<file path="src/rtl/mem_seq_pkg.sv">
// Shared types and defaults for the memory sequencer.
// MEM_SEQ_TIMEOUT_EN adds the ERR state used by the optional ACCESS timeout.
package mem_seq_pkg;

  typedef enum logic [2:0] {
    ST_IDLE   = 3'd0,
    ST_ADDR   = 3'd1,
    ST_ACCESS = 3'd2,
    ST_LATCH  = 3'd3,
    ST_DONE   = 3'd4
`ifdef MEM_SEQ_TIMEOUT_EN
    , ST_ERR  = 3'd5
`endif
  } state_t;

  localparam int DEF_WAIT_CYCLES    = 1;
  localparam int DEF_TIMEOUT_CYCLES = 15;
  localparam int WAIT_CNT_W         = 4;
  localparam int TIMEOUT_CNT_W      = 8;

endpackage

</file>
<file path="src/rtl/mem_seq_cnt.sv">
// Loadable down-counter that saturates at zero and flags when it is empty.
module mem_seq_cnt #(
  parameter int W = 4
) (
  input  logic         clk,
  input  logic         rst,
  input  logic         i_load,
  input  logic [W-1:0] i_load_val,
  input  logic         i_dec,
  output logic         o_zero
);

  logic [W-1:0] r_count;

  // Load wins over decrement so a fresh transaction always restarts the count.
  always_ff @(posedge clk or posedge rst) begin
    if (rst) begin
      r_count <= '0;
    end else if (i_load) begin
      r_count <= i_load_val;
    end else if (i_dec && (r_count != '0)) begin
      r_count <= r_count - 1'b1;
    end
  end

  assign o_zero = (r_count == '0);

endmodule

</file>
<file path="src/rtl/mem_seq.sv">
// Moore sequencer driving MAR/MDR strobes and memory read/write handshakes.
// Define MEM_SEQ_TIMEOUT_EN to abort ACCESS into ERR after TIMEOUT_CYCLES.
module mem_seq
  import mem_seq_pkg::*;
#(
  parameter int DATA_WIDTH     = 4,
  parameter int WAIT_CYCLES    = DEF_WAIT_CYCLES,
  parameter int TIMEOUT_CYCLES = DEF_TIMEOUT_CYCLES
) (
  input  logic clk,
  input  logic rst,
  input  logic req,
  input  logic we,
  input  logic mem_ack,
  output logic mar_en,
  output logic mdr_en,
  output logic mdr_alu_n,
  output logic mem_rd,
  output logic mem_wr,
  output logic busy,
  output logic done,
  output logic err
);

  generate
    if (DATA_WIDTH < 1 || WAIT_CYCLES < 0 || WAIT_CYCLES > 15 ||
        TIMEOUT_CYCLES < 1 || TIMEOUT_CYCLES > 255) begin : g_bad_param
      $error("mem_seq: parameter out of range");
    end
  endgenerate

  localparam logic [WAIT_CNT_W-1:0] WaitLoad = WAIT_CNT_W'(WAIT_CYCLES);

  state_t r_state;
  state_t w_next_state;
  logic   r_we_q;
  logic   w_wait_zero;
  logic   w_access_exit;

  always_ff @(posedge clk or posedge rst) begin
    if (rst) begin
      r_state <= ST_IDLE;
      r_we_q  <= 1'b0;
    end else begin
      r_state <= w_next_state;
      if (r_state == ST_IDLE && req) begin
        r_we_q <= we;
      end
    end
  end

  // Wait counter: armed in ADDR so ACCESS lasts at least WAIT_CYCLES+1 cycles.
  mem_seq_cnt #(.W(WAIT_CNT_W)) u_wait_cnt (
    .clk        (clk),
    .rst        (rst),
    .i_load     (r_state == ST_ADDR),
    .i_load_val (WaitLoad),
    .i_dec      (r_state == ST_ACCESS),
    .o_zero     (w_wait_zero)
  );

  assign w_access_exit = (r_state == ST_ACCESS) && w_wait_zero && mem_ack;

`ifdef MEM_SEQ_TIMEOUT_EN
  localparam logic [TIMEOUT_CNT_W-1:0] TimeoutLoad = TIMEOUT_CNT_W'(TIMEOUT_CYCLES - 1);

  logic w_timeout_zero;

  // Loaded with TIMEOUT_CYCLES-1 so it empties in the last permitted ACCESS cycle.
  mem_seq_cnt #(.W(TIMEOUT_CNT_W)) u_timeout_cnt (
    .clk        (clk),
    .rst        (rst),
    .i_load     (r_state == ST_ADDR),
    .i_load_val (TimeoutLoad),
    .i_dec      (r_state == ST_ACCESS),
    .o_zero     (w_timeout_zero)
  );
`endif

  always_comb begin
    w_next_state = r_state;
    case (r_state)
      ST_IDLE:   if (req) w_next_state = ST_ADDR;
      ST_ADDR:   w_next_state = ST_ACCESS;
      ST_ACCESS: begin
        if (w_access_exit) begin
          w_next_state = ST_LATCH;
        end
`ifdef MEM_SEQ_TIMEOUT_EN
        else if (w_timeout_zero) begin
          w_next_state = ST_ERR;
        end
`endif
      end
      ST_LATCH:  w_next_state = ST_DONE;
      ST_DONE:   w_next_state = ST_IDLE;
`ifdef MEM_SEQ_TIMEOUT_EN
      ST_ERR:    w_next_state = ST_IDLE;
`endif
      default:   w_next_state = ST_IDLE;
    endcase
  end

  always_comb begin
    mar_en    = 1'b0;
    mdr_en    = 1'b0;
    mdr_alu_n = 1'b0;
    mem_rd    = 1'b0;
    mem_wr    = 1'b0;
    busy      = (r_state != ST_IDLE);
    done      = 1'b0;
    err       = 1'b0;
    case (r_state)
      ST_ADDR: begin
        mar_en = 1'b1;
        mdr_en = r_we_q;
      end
      ST_ACCESS: begin
        mem_rd = ~r_we_q;
        mem_wr = r_we_q;
      end
      ST_LATCH: begin
        mdr_en    = ~r_we_q;
        mdr_alu_n = ~r_we_q;
      end
      ST_DONE: begin
        done      = 1'b1;
        mdr_alu_n = ~r_we_q;
      end
`ifdef MEM_SEQ_TIMEOUT_EN
      ST_ERR:  err = 1'b1;
`endif
      default: ;
    endcase
  end

endmodule

</file>
<file path="config.mk">
export PLATFORM = asap7
export DESIGN_NAME = mem_seq
export DESIGN_NICKNAME = d
export VERILOG_FILES = /design/src/rtl/mem_seq_pkg.sv /design/src/rtl/mem_seq_cnt.sv /design/src/rtl/mem_seq.sv
export SDC_FILE = /design/constraint.sdc
export NUM_CORES = 1
export LEC_CHECK = 0
export ABC_AREA = 1
export ABC_CLOCK_PERIOD_IN_PS = 440
export BUFFER_PORTS_ARGS = -buffer_cell BUFx2_ASAP7_75t_R
export CELL_PAD_IN_SITES_DETAIL_PLACEMENT = 1
export CELL_PAD_IN_SITES_GLOBAL_PLACEMENT = 2
export CORE_ASPECT_RATIO = 1.1
export CORE_MARGIN = 2
export CORE_UTILIZATION = 35
export CORNER = WC
export CTS_BUF_LIST = BUFx16f_ASAP7_75t_R
export CTS_CLUSTER_DIAMETER = 8
export CTS_CLUSTER_SIZE = 40
export DETAILED_ROUTE_END_ITERATION = 16
export PLACE_DENSITY_LB_ADDON = 0.1
export SLEW_MARGIN = 40
export SYNTH_ARGS = -nofsm -noshare
export SYNTH_HDL_FRONTEND = slang
export SYNTH_SLANG_ARGS = --single-unit
</file>
<file path="constraint.sdc">
# times in ps, capacitances in fF
create_clock -name clk -period 440 [get_ports clk]
set_input_delay 66 -clock clk [delete_from_list [all_inputs] [get_ports clk]]
set_output_delay 66 -clock clk [all_outputs]
set_load 2 [all_outputs]
</file>
==> results.yml, run 1 <==
synth:
  async_flop_share_pct: 100
  synthesis.area_sq_um: 8.78
  ys_warn_count: 1
  netlist.area_leader.share_pct: 34.6
  synth.largest_area_cell: "DFFASRHQNx1"
  ys_seq_area_share_pct: 34.6
  yosys_most_used_dff: "DFFASRHQNx1"
  synth_area_leaders: "DFFASRHQNx1 35%, NAND2x1 9.0%, AOI21x1 5.3%"
  syn_area_per_cell_sq_um: 0.133
  synthCells: 66
  yosysUniqueCellTypes: 26
  synth_common_cells: "9 x INVx1, 9 x NAND2x1, 8 x DFFASRHQNx1"
  synth.ff_latch_count: 8
status:
  status: "finished, final reports clean"
place:
  dp_hpwl_um: 137
  gp_congestion: 0.503
  io_buffers: 11
drt:
  detail-route-antenna-nets: 0
  drtIter0Drc: 3
  vias: 575
  routed_wl_um: 166
  vias_per_cell: 4.67
  drc: 0
  post_drt_wl_per_cell_um: 1.35
  drt_pass1_iterations: 2
timing:
  worst_pin_slew_ps: 109
  rsz0062_at_grt: "no"
  fin_setup_tns_ps: 0
  max_freq_mhz: 2350
  setup_viol: 0
  min_period_ps: 426
  slew_headroom_pct: 66.0
  hold_viol: 0
  timing.hold.ws_ps: 46.5
  fin_crit_sh_pct: 96.8
  drv_slew: 0
  finClkSkew_ps: 1.12
setup_path:
  critPathRequiredTime_ps: 374
  cp_max_fo: 6
  path_cells: "INVx4, AND3x4, AND2x4, AO21x2, BUFx2"
  cp-end-kind: "output port"
  slowest_stage: "DFFASRHQNx1"
  critPathBufInv: 2
  crit_family: "flip-flops"
  crit_type: "reg2out"
  cp.arrival_ps: 360
  startpoint_type: "register"
  cpPeakStageDelay_ps: 121
power_and_ir_drop:
  p_leak_nw: 123
  power_mw: 0.170
  ir_drop_mv: 4.49
  power_per_cell_area_nw_per_um2: 14300
hold_path:
  min_path_type: "in2async"
grt:
  grt_pass1_vias: 539
  grt_max_degree: 9
  grt-ovfl-total: 0
  gr-usage-all-layers_pct: 2.76
  grt_pass1_wl_um: 267
clocking:
  cts.sinks: 8
  insertion_delay_ps: 48
  cts_tree: "done"
  h-tree-depth: 1
  ctsResizeCount: 0
  cts_buffer_depth: 2
  cts_setup_buffers: 0
  hold_buffers: 0
  cts_buffers: 3
  cts_root_buf: "BUFx16f"
  path_clk_slew_ps: 11
layout:
  regArea_sq_um: 3.03
  area_delta_synth_final_pct: 35.4
  fin_nets: 94
  fill_cells: 180
  antenna_cells: 0
  multiInputGateArea_sq_um: 4.86
  drive_above_1_share_pct: 36.8
floorplanning:
  num_io_pins: 13
  start_util_pct: 38.4
  die-area_sq_um: 81.2
  die-width_um: 8.77
  die_h_um: 9.25
  core_sq_um: 22.8
  num_rows: 18
flow_run:
  max_cap_viol_count: 0
logic make-up (layout without fill, tap and decap cells):
logic type	Yosys count	in the layout	synth area share, %
AO/OA/AOI/OAI	12	12	15.1
flip-flops	8	8	34.6
buffers and inverters	14	28	9.14
other	2	9	0.997
AND/OR/NAND/NOR	30	30	40.2
through the flow:
stage	util (%)	setup WS [ps]	instance area, sq um	std cells
after floorplan	-	92.3	9.08	73
after global placement	47.8	67.9	10.9	120
after detailed placement	47.8	64.8	10.9	120
after CTS	52.0	12.0	11.9	123
after global routing	52.0	4.89	11.9	123
final	52.0	14.1	11.9	123
metal layers:
| metal | wire [um] | global-route usage [%] | share of wire (%) | vias up |
|---|---|---|---|---|
| M6 | 0 | 0 | 0 | 0 |
| M4 | 14 | 1.95 | 8.4 | 12 |
| M1 | - | - | - | 236 |
| M2 | 67 | 5.66 | 40 | 309 |
| M5 | 8 | 1.75 | 4.8 | 0 |
| M3 | 76 | 4.42 | 46 | 18 |
| M7 | 0 | 0 | 0 | - |
where the power goes:
| group | switching, mW | total (mW) | internal, mW |
|---|---|---|---|
| sequential | 0.0109 | 0.0366 | 0.0256 |
| clock | 0.00929 | 0.0460 | 0.0367 |
| combinational | 0.0503 | 0.0871 | 0.0367 |
| total | 0.0705 | 0.170 | 0.0991 |
flip-flops by register name, summed over array words and instances, names as in the netlist:
signal              flops
r_state                 3
u_wait_cnt.r_count      4
r_we_q                  1
final timing paths:
kind	startpoint	slack (ps)	cells after the start	to
worst max-delay path	r_state[1]	14	5	mdr_alu_n
worst min-delay path	rst	47	2	r_we_q
worst max register to register	r_state[2]	105	6	u_wait_cnt.r_count[2]
worst min register to register	u_wait_cnt.r_count[1]	124	2	u_wait_cnt.r_count[1]
max in group asynchronous	rst	371	2	u_wait_cnt.r_count[1]
min in group clk	we	47	3	r_we_q
worst register-to-register path: stages, from the launching register on:
cell	delay (ps)
DFFASRHQNx1	108
BUFx2	59
NAND2x2	37
NOR2x2	31
AOI21x1	25
NAND2x1	23
NAND2x2	20
cells in the final DEF, fill, tap and decap left out, drive strengths merged, types with 2 or more instances in the layout:
cell type,instances
BUF,16
INV,12
NAND2,11
DFFASRHQN,8
TIEHI,8
NOR2,6
OR3,4
AOI21,4
OAI21,3
AND2,3
NAND3,3
AO21,3
AND3,2
layout make-up:
type | instances | share of cell area [%]
clock buffer | 3 | 8.10
inverter | 12 | 5.40
multi-input combinational | 42 | 40.9
sequential | 8 | 25.5
tap | 36 | 8.83
tie | 9 | 3.31
timing repair buffer | 13 | 7.98
(Power assumes the default switching activity.)
==> inputs of run 2 (changes only) <==
--- a/config.mk
+++ b/config.mk
@@ -10,7 +10,6 @@
 export BUFFER_PORTS_ARGS = -buffer_cell BUFx2_ASAP7_75t_R
 export CELL_PAD_IN_SITES_DETAIL_PLACEMENT = 1
 export CELL_PAD_IN_SITES_GLOBAL_PLACEMENT = 2
-export CORE_ASPECT_RATIO = 1.1
 export CORE_MARGIN = 2
 export CORE_UTILIZATION = 35
 export CORNER = WC
==> run 2 against run 1 <==
Combinational power increased by 0.6%. Cell area decreased by 0.49%. Cell count decreased by 1.6%. Register-to-register slack about the same. Maximum frequency decreased by 0.23%. Worst setup slack got worse by 0.99 ps. Count of clock-buffer cells in the layout unchanged. Largest cell class unchanged. Largest power group unchanged. Highest routed layer unchanged.
==> results.yml, run 2 (same netlist as run 1, synthesis figures left out) <==
status:
  status: "finished, final reports clean"
drt:
  vias: 567
  post_drt_wl_per_cell_um: 1.45
  drc: 0
  drtIter0Drc: 8
  drt_pass1_iterations: 2
  vias_per_cell: 4.69
  routed_wl_um: 176
  detail-route-antenna-nets: 0
clocking:
  insertion_delay_ps: 48
  ctsResizeCount: 0
  cts.sinks: 8
  path_clk_slew_ps: 11
  cts_setup_buffers: 0
  cts_buffer_depth: 2
  hold_buffers: 0
  cts_tree: "done"
  cts_buffers: 3
  h-tree-depth: 1
  cts_root_buf: "BUFx16f"
setup_path:
  r2r_start: "r_state[0]"
  cpPeakStageDelay_ps: 122
  r2r_cells: 6
  cp_max_fo: 6
  critPathRequiredTime_ps: 374
  cp-end-kind: "output port"
  critPathBufInv: 2
  reg2reg_slack_ps: 105
  crit_family: "flip-flops"
  slowest_stage: "DFFASRHQNx1"
  path_cells: "INVx4, AND3x4, AND2x4, AO21x2, BUFx2"
  crit_start: "r_state[1]"
  cp.arrival_ps: 361
  timing.rr.end: "u_wait_cnt.r_count[2]"
  crit_type: "reg2out"
  startpoint_type: "register"
timing:
  worst_pin_slew_ps: 112
  rsz0062_at_grt: "no"
  fin_crit_sh_pct: 97.0
  setup_viol: 0
  finClkSkew_ps: 1.06
  drv_slew: 0
  fin_setup_tns_ps: 0
  hold_viol: 0
  max_freq_mhz: 2340
  min_period_ps: 427
  slew_headroom_pct: 64.9
  timing.hold.ws_ps: 47.5
layout:
  largest_register: "u_wait_cnt.r_count"
  fin_nets: 94
  drive_above_1_share_pct: 36.8
  antenna_cells: 0
  final_common_cell: "BUFx2"
  top_regs: "u_wait_cnt.r_count x4, r_state x3, r_we_q x1"
  largest_reg_flops: 4
  final_cell_mix: "13 x BUFx2, 9 x NAND2x1, 9 x INVx1"
  area_delta_synth_final_pct: 34.7
power_and_ir_drop:
  seqPwrFrac_pct: 21.6
  p_sw_mw: 0.0711
  p_int_mw: 0.0991
  comb_power_share_pct: 51.4
  pwr-share-clk_pct: 27.0
  swShare_pct: 41.8
  power_per_cell_area_nw_per_um2: 14400
  p_leak_nw: 123
  ir_drop_mv: 5.11
floorplanning:
  die_h_um: 9.01
  die-area_sq_um: 81.1
  die-width_um: 9.01
  num_rows: 17
  start_util_pct: 38.9
  num_io_pins: 13
  core_sq_um: 22.6
place:
  dp_hpwl_um: 138
  gp_congestion: 0.503
  io_buffers: 11
flow_run:
  max_cap_viol_count: 0
grt:
  grt_pass1_wl_um: 285
  grt-ovfl-total: 0
  grt_pass1_vias: 592
  gr-usage-all-layers_pct: 2.93
  grt_max_degree: 9
hold_path:
  min_path_type: "in2async"
## run 2: cell counts in the layout (fill, tap and decap cells not counted)
Identical to the previous run, type by type.
## run 2: final cells by class
| type | count | area, sq um |
|---|---|---|
| tie | 9 | 0.394 |
| timing repair buffer | 13 | 0.948 |
| multi-input combinational | 42 | 4.86 |
| sequential | 8 | 3.03 |
| clock buffer | 3 | 0.962 |
| inverter | 12 | 0.642 |
| tap | 34 | 0.991 |
| fill | 159 | 10.7 |
## run 2: how the worst max path moves through the flow
stage                            to  slack [ps]  depth (start not counted)
after floorplan           mdr_alu_n          92                          4
after CTS                 mdr_alu_n          11                          5
after global routing      mdr_alu_n           6                          5
final                     mdr_alu_n          13                          5
after global placement    mdr_alu_n          68                          5
after detailed placement  mdr_alu_n          64                          5
## run 2: per-stage QoR
step / area (sq um) / setup slack, ps / utilization [%] / instances / power [mW]
floorplan: 9.08 / 92.3 / - / 73 / 0.109
global placement: 10.9 / 67.7 / 48.2 / 118 / 0.125
finish: 11.8 / 13.1 / 52.4 / 121 / 0.170
global route: 11.8 / 5.96 / 52.4 / 121 / 0.178
detailed placement: 10.9 / 63.9 / 48.2 / 118 / 0.125
CTS: 11.8 / 11.3 / 52.4 / 121 / 0.172
## run 2: layer usage
layer  share of wire (%)  track usage, %  wire [um]
M7                     0               0          0
M6                     0               0          0
M5                   4.0            1.04          7
M4                   9.1            2.21         16
M3                    47            5.46         82
M2                    39            5.74         69
## run 2: power by group through the flow
stage,combinational [mW],sequential (mW),clock [mW]
final,0.0876,0.0367,0.0460
after global routing,0.0931,0.0377,0.0468
after CTS,0.0892,0.0369,0.0459
after detailed placement,0.0885,0.0369,0
after global placement,0.0885,0.0368,0
after floorplan,0.0689,0.0400,0
==> inputs of run 3 (changes only) <==
--- a/config.mk
+++ b/config.mk
@@ -7,7 +7,7 @@
 export LEC_CHECK = 0
 export ABC_AREA = 1
 export ABC_CLOCK_PERIOD_IN_PS = 440
-export BUFFER_PORTS_ARGS = -buffer_cell BUFx2_ASAP7_75t_R
+export BUFFER_PORTS_ARGS = -buffer_cell BUFx4_ASAP7_75t_R
 export CELL_PAD_IN_SITES_DETAIL_PLACEMENT = 1
 export CELL_PAD_IN_SITES_GLOBAL_PLACEMENT = 2
 export CORE_MARGIN = 2
==> run 3 against run 2 <==
Sequential power fell by 4%. Highest routed layer unchanged. Sequential cell count did not move. Sequential share of layout area fell by 0.83 points. Largest power group unchanged. Clock power barely moved. Hold slack improved by 11 ps. Critical endpoint is now mdr_en.
==> results.yml, run 3 (same netlist as run 1, synthesis figures left out) <==
status:
  status: "finished, final reports clean"
drt:
  drt_pass1_iterations: 3
  drc: 0
  vias: 590
  routed-wl-m4_um: 14
  m2Wirelength_um: 64
  wl_m3_um: 79
  routed_wl_um: 170
  routed.top_layer: "M5"
  post_drt_wl_per_cell_um: 1.39
  detail-route-antenna-nets: 0
  vias_per_cell: 4.84
  drtIter0Drc: 6
power_and_ir_drop:
  comb_power_share_pct: 53.6
  p_leak_nw: 137
  power_mw: 0.176
  seqPwrFrac_pct: 20.2
  power_per_cell_area_nw_per_um2: 14400
  p_sw_mw: 0.0712
  swShare_pct: 40.6
  pwr-share-clk_pct: 26.3
  p_int_mw: 0.104
  ir_drop_mv: 5.40
setup_path:
  cp.arrival_ps: 342
  slowest_stage: "DFFASRHQNx1"
  cpPeakStageDelay_ps: 98
  r2r_cells: 6
  timing.rr.end: "u_wait_cnt.r_count[2]"
  path_cells: "BUFx2, NOR3x2, AO21x2, BUFx4"
  r2r_start: "r_state[2]"
  crit_family: "buffers and inverters"
  reg2reg_slack_ps: 104
  startpoint_type: "register"
  critPathBufInv: 2
  cp_max_fo: 5
  critPathRequiredTime_ps: 374
  crit_type: "reg2out"
  cp-end-kind: "output port"
place:
  io_buffers: 11
  gp_congestion: 0.500
  dp_hpwl_um: 139
layout:
  area_delta_synth_final_pct: 39.2
  final_common_cell: "BUFx4"
  final_cell_mix: "11 x BUFx4, 9 x NAND2x1, 9 x INVx1"
  fin_nets: 95
  top_regs: "u_wait_cnt.r_count x4, r_state x3, r_we_q x1"
  antenna_cells: 0
  drive_above_1_share_pct: 37.5
  largest_register: "u_wait_cnt.r_count"
  largest_reg_flops: 4
clocking:
  cts_setup_buffers: 0
  hold_buffers: 0
  ctsResizeCount: 0
  insertion_delay_ps: 48
  cts_root_buf: "BUFx16f"
  cts_buffers: 3
  cts_tree: "done"
  cts_buffer_depth: 2
  h-tree-depth: 1
  path_clk_slew_ps: 11
  cts.sinks: 8
floorplanning:
  die-width_um: 9.01
  die_h_um: 9.01
  num_rows: 17
  die-area_sq_um: 81.1
  num_io_pins: 13
  start_util_pct: 38.9
  core_sq_um: 22.6
timing:
  finClkSkew_ps: 1.14
  slew_headroom_pct: 65.5
  worst_pin_slew_ps: 110
  drv_slew: 0
  max_freq_mhz: 2450
  setup_viol: 0
  fin_setup_tns_ps: 0
  fin_crit_sh_pct: 92.7
  hold_viol: 0
  min_period_ps: 408
  rsz0062_at_grt: "no"
grt:
  grt_pass1_vias: 579
  grt_max_degree: 9
  grt_pass1_wl_um: 284
  gr-usage-all-layers_pct: 2.95
  grt-ovfl-total: 0
hold_path:
  min_path_type: "in2async"
flow_run:
  max_cap_viol_count: 0
## run 3: cell types whose count changed in the layout (fill, tap and decap cells not counted)
| cell | before | now |
|---|---|---|
| BUFx2 | 13 | 3 |
| BUFx4 | 0 | 11 |
## run 3: power by group through the flow
stage	registers (mW)	logic, mW	clock network, mW
after CTS	0.0355	0.0955	0.0463
after floorplan	0.0400	0.0689	0
after global routing	0.0361	0.0994	0.0474
after global placement	0.0355	0.0945	0
after detailed placement	0.0358	0.0950	0
final	0.0354	0.0940	0.0461
## run 3: how the worst max path moves through the flow
| stage | cells after the start | startpoint | end | slack, ps |
|---|---|---|---|---|
| 2_1_floorplan | 4 | r_state[0] | mdr_alu_n | 92 |
| 3_3_place_gp | 4 | r_state[0] | mdr_en | 87 |
| 3_5_place_dp | 4 | r_state[0] | mdr_en | 83 |
| 4_1_cts | 4 | r_state[0] | mdr_en | 31 |
| 5_1_grt | 4 | r_state[0] | mem_wr | 25 |
| 6_report | 4 | r_state[0] | mdr_en | 32 |
## run 3: cell type report
type / count / area [sq um]
clock buffer: 3 / 0.962
inverter: 12 / 0.642
tap: 34 / 0.991
sequential: 8 / 3.03
timing repair buffer: 14 / 1.34
tie: 9 / 0.394
fill: 159 / 10.3
multi-input combinational: 42 / 4.86
## run 3: through the flow
| stage | instances | util (%) | hold slack [ps] | area, sq um | setup slack, ps |
|---|---|---|---|---|---|
| final | 122 | 54.2 | 58.8 | 12.2 | 32.2 |
| after global routing | 122 | 54.2 | 59.1 | 12.2 | 25.3 |
| after CTS | 122 | 54.2 | 59.4 | 12.2 | 30.5 |
| after detailed placement | 119 | 49.9 | 112 | 11.3 | 83.4 |
| after global placement | 119 | 49.9 | 110 | 11.3 | 86.6 |
| after floorplan | 73 | - | 64.0 | 9.08 | 92.3 |
## run 3: per-layer routing
layer | vias up | GRT usage, %
M1 | 238 | -
M2 | 320 | 5.48
M3 | 20 | 5.26
M4 | 12 | 1.95
M5 | 0 | 1.97
M6 | 0 | 0
M7 | - | 0
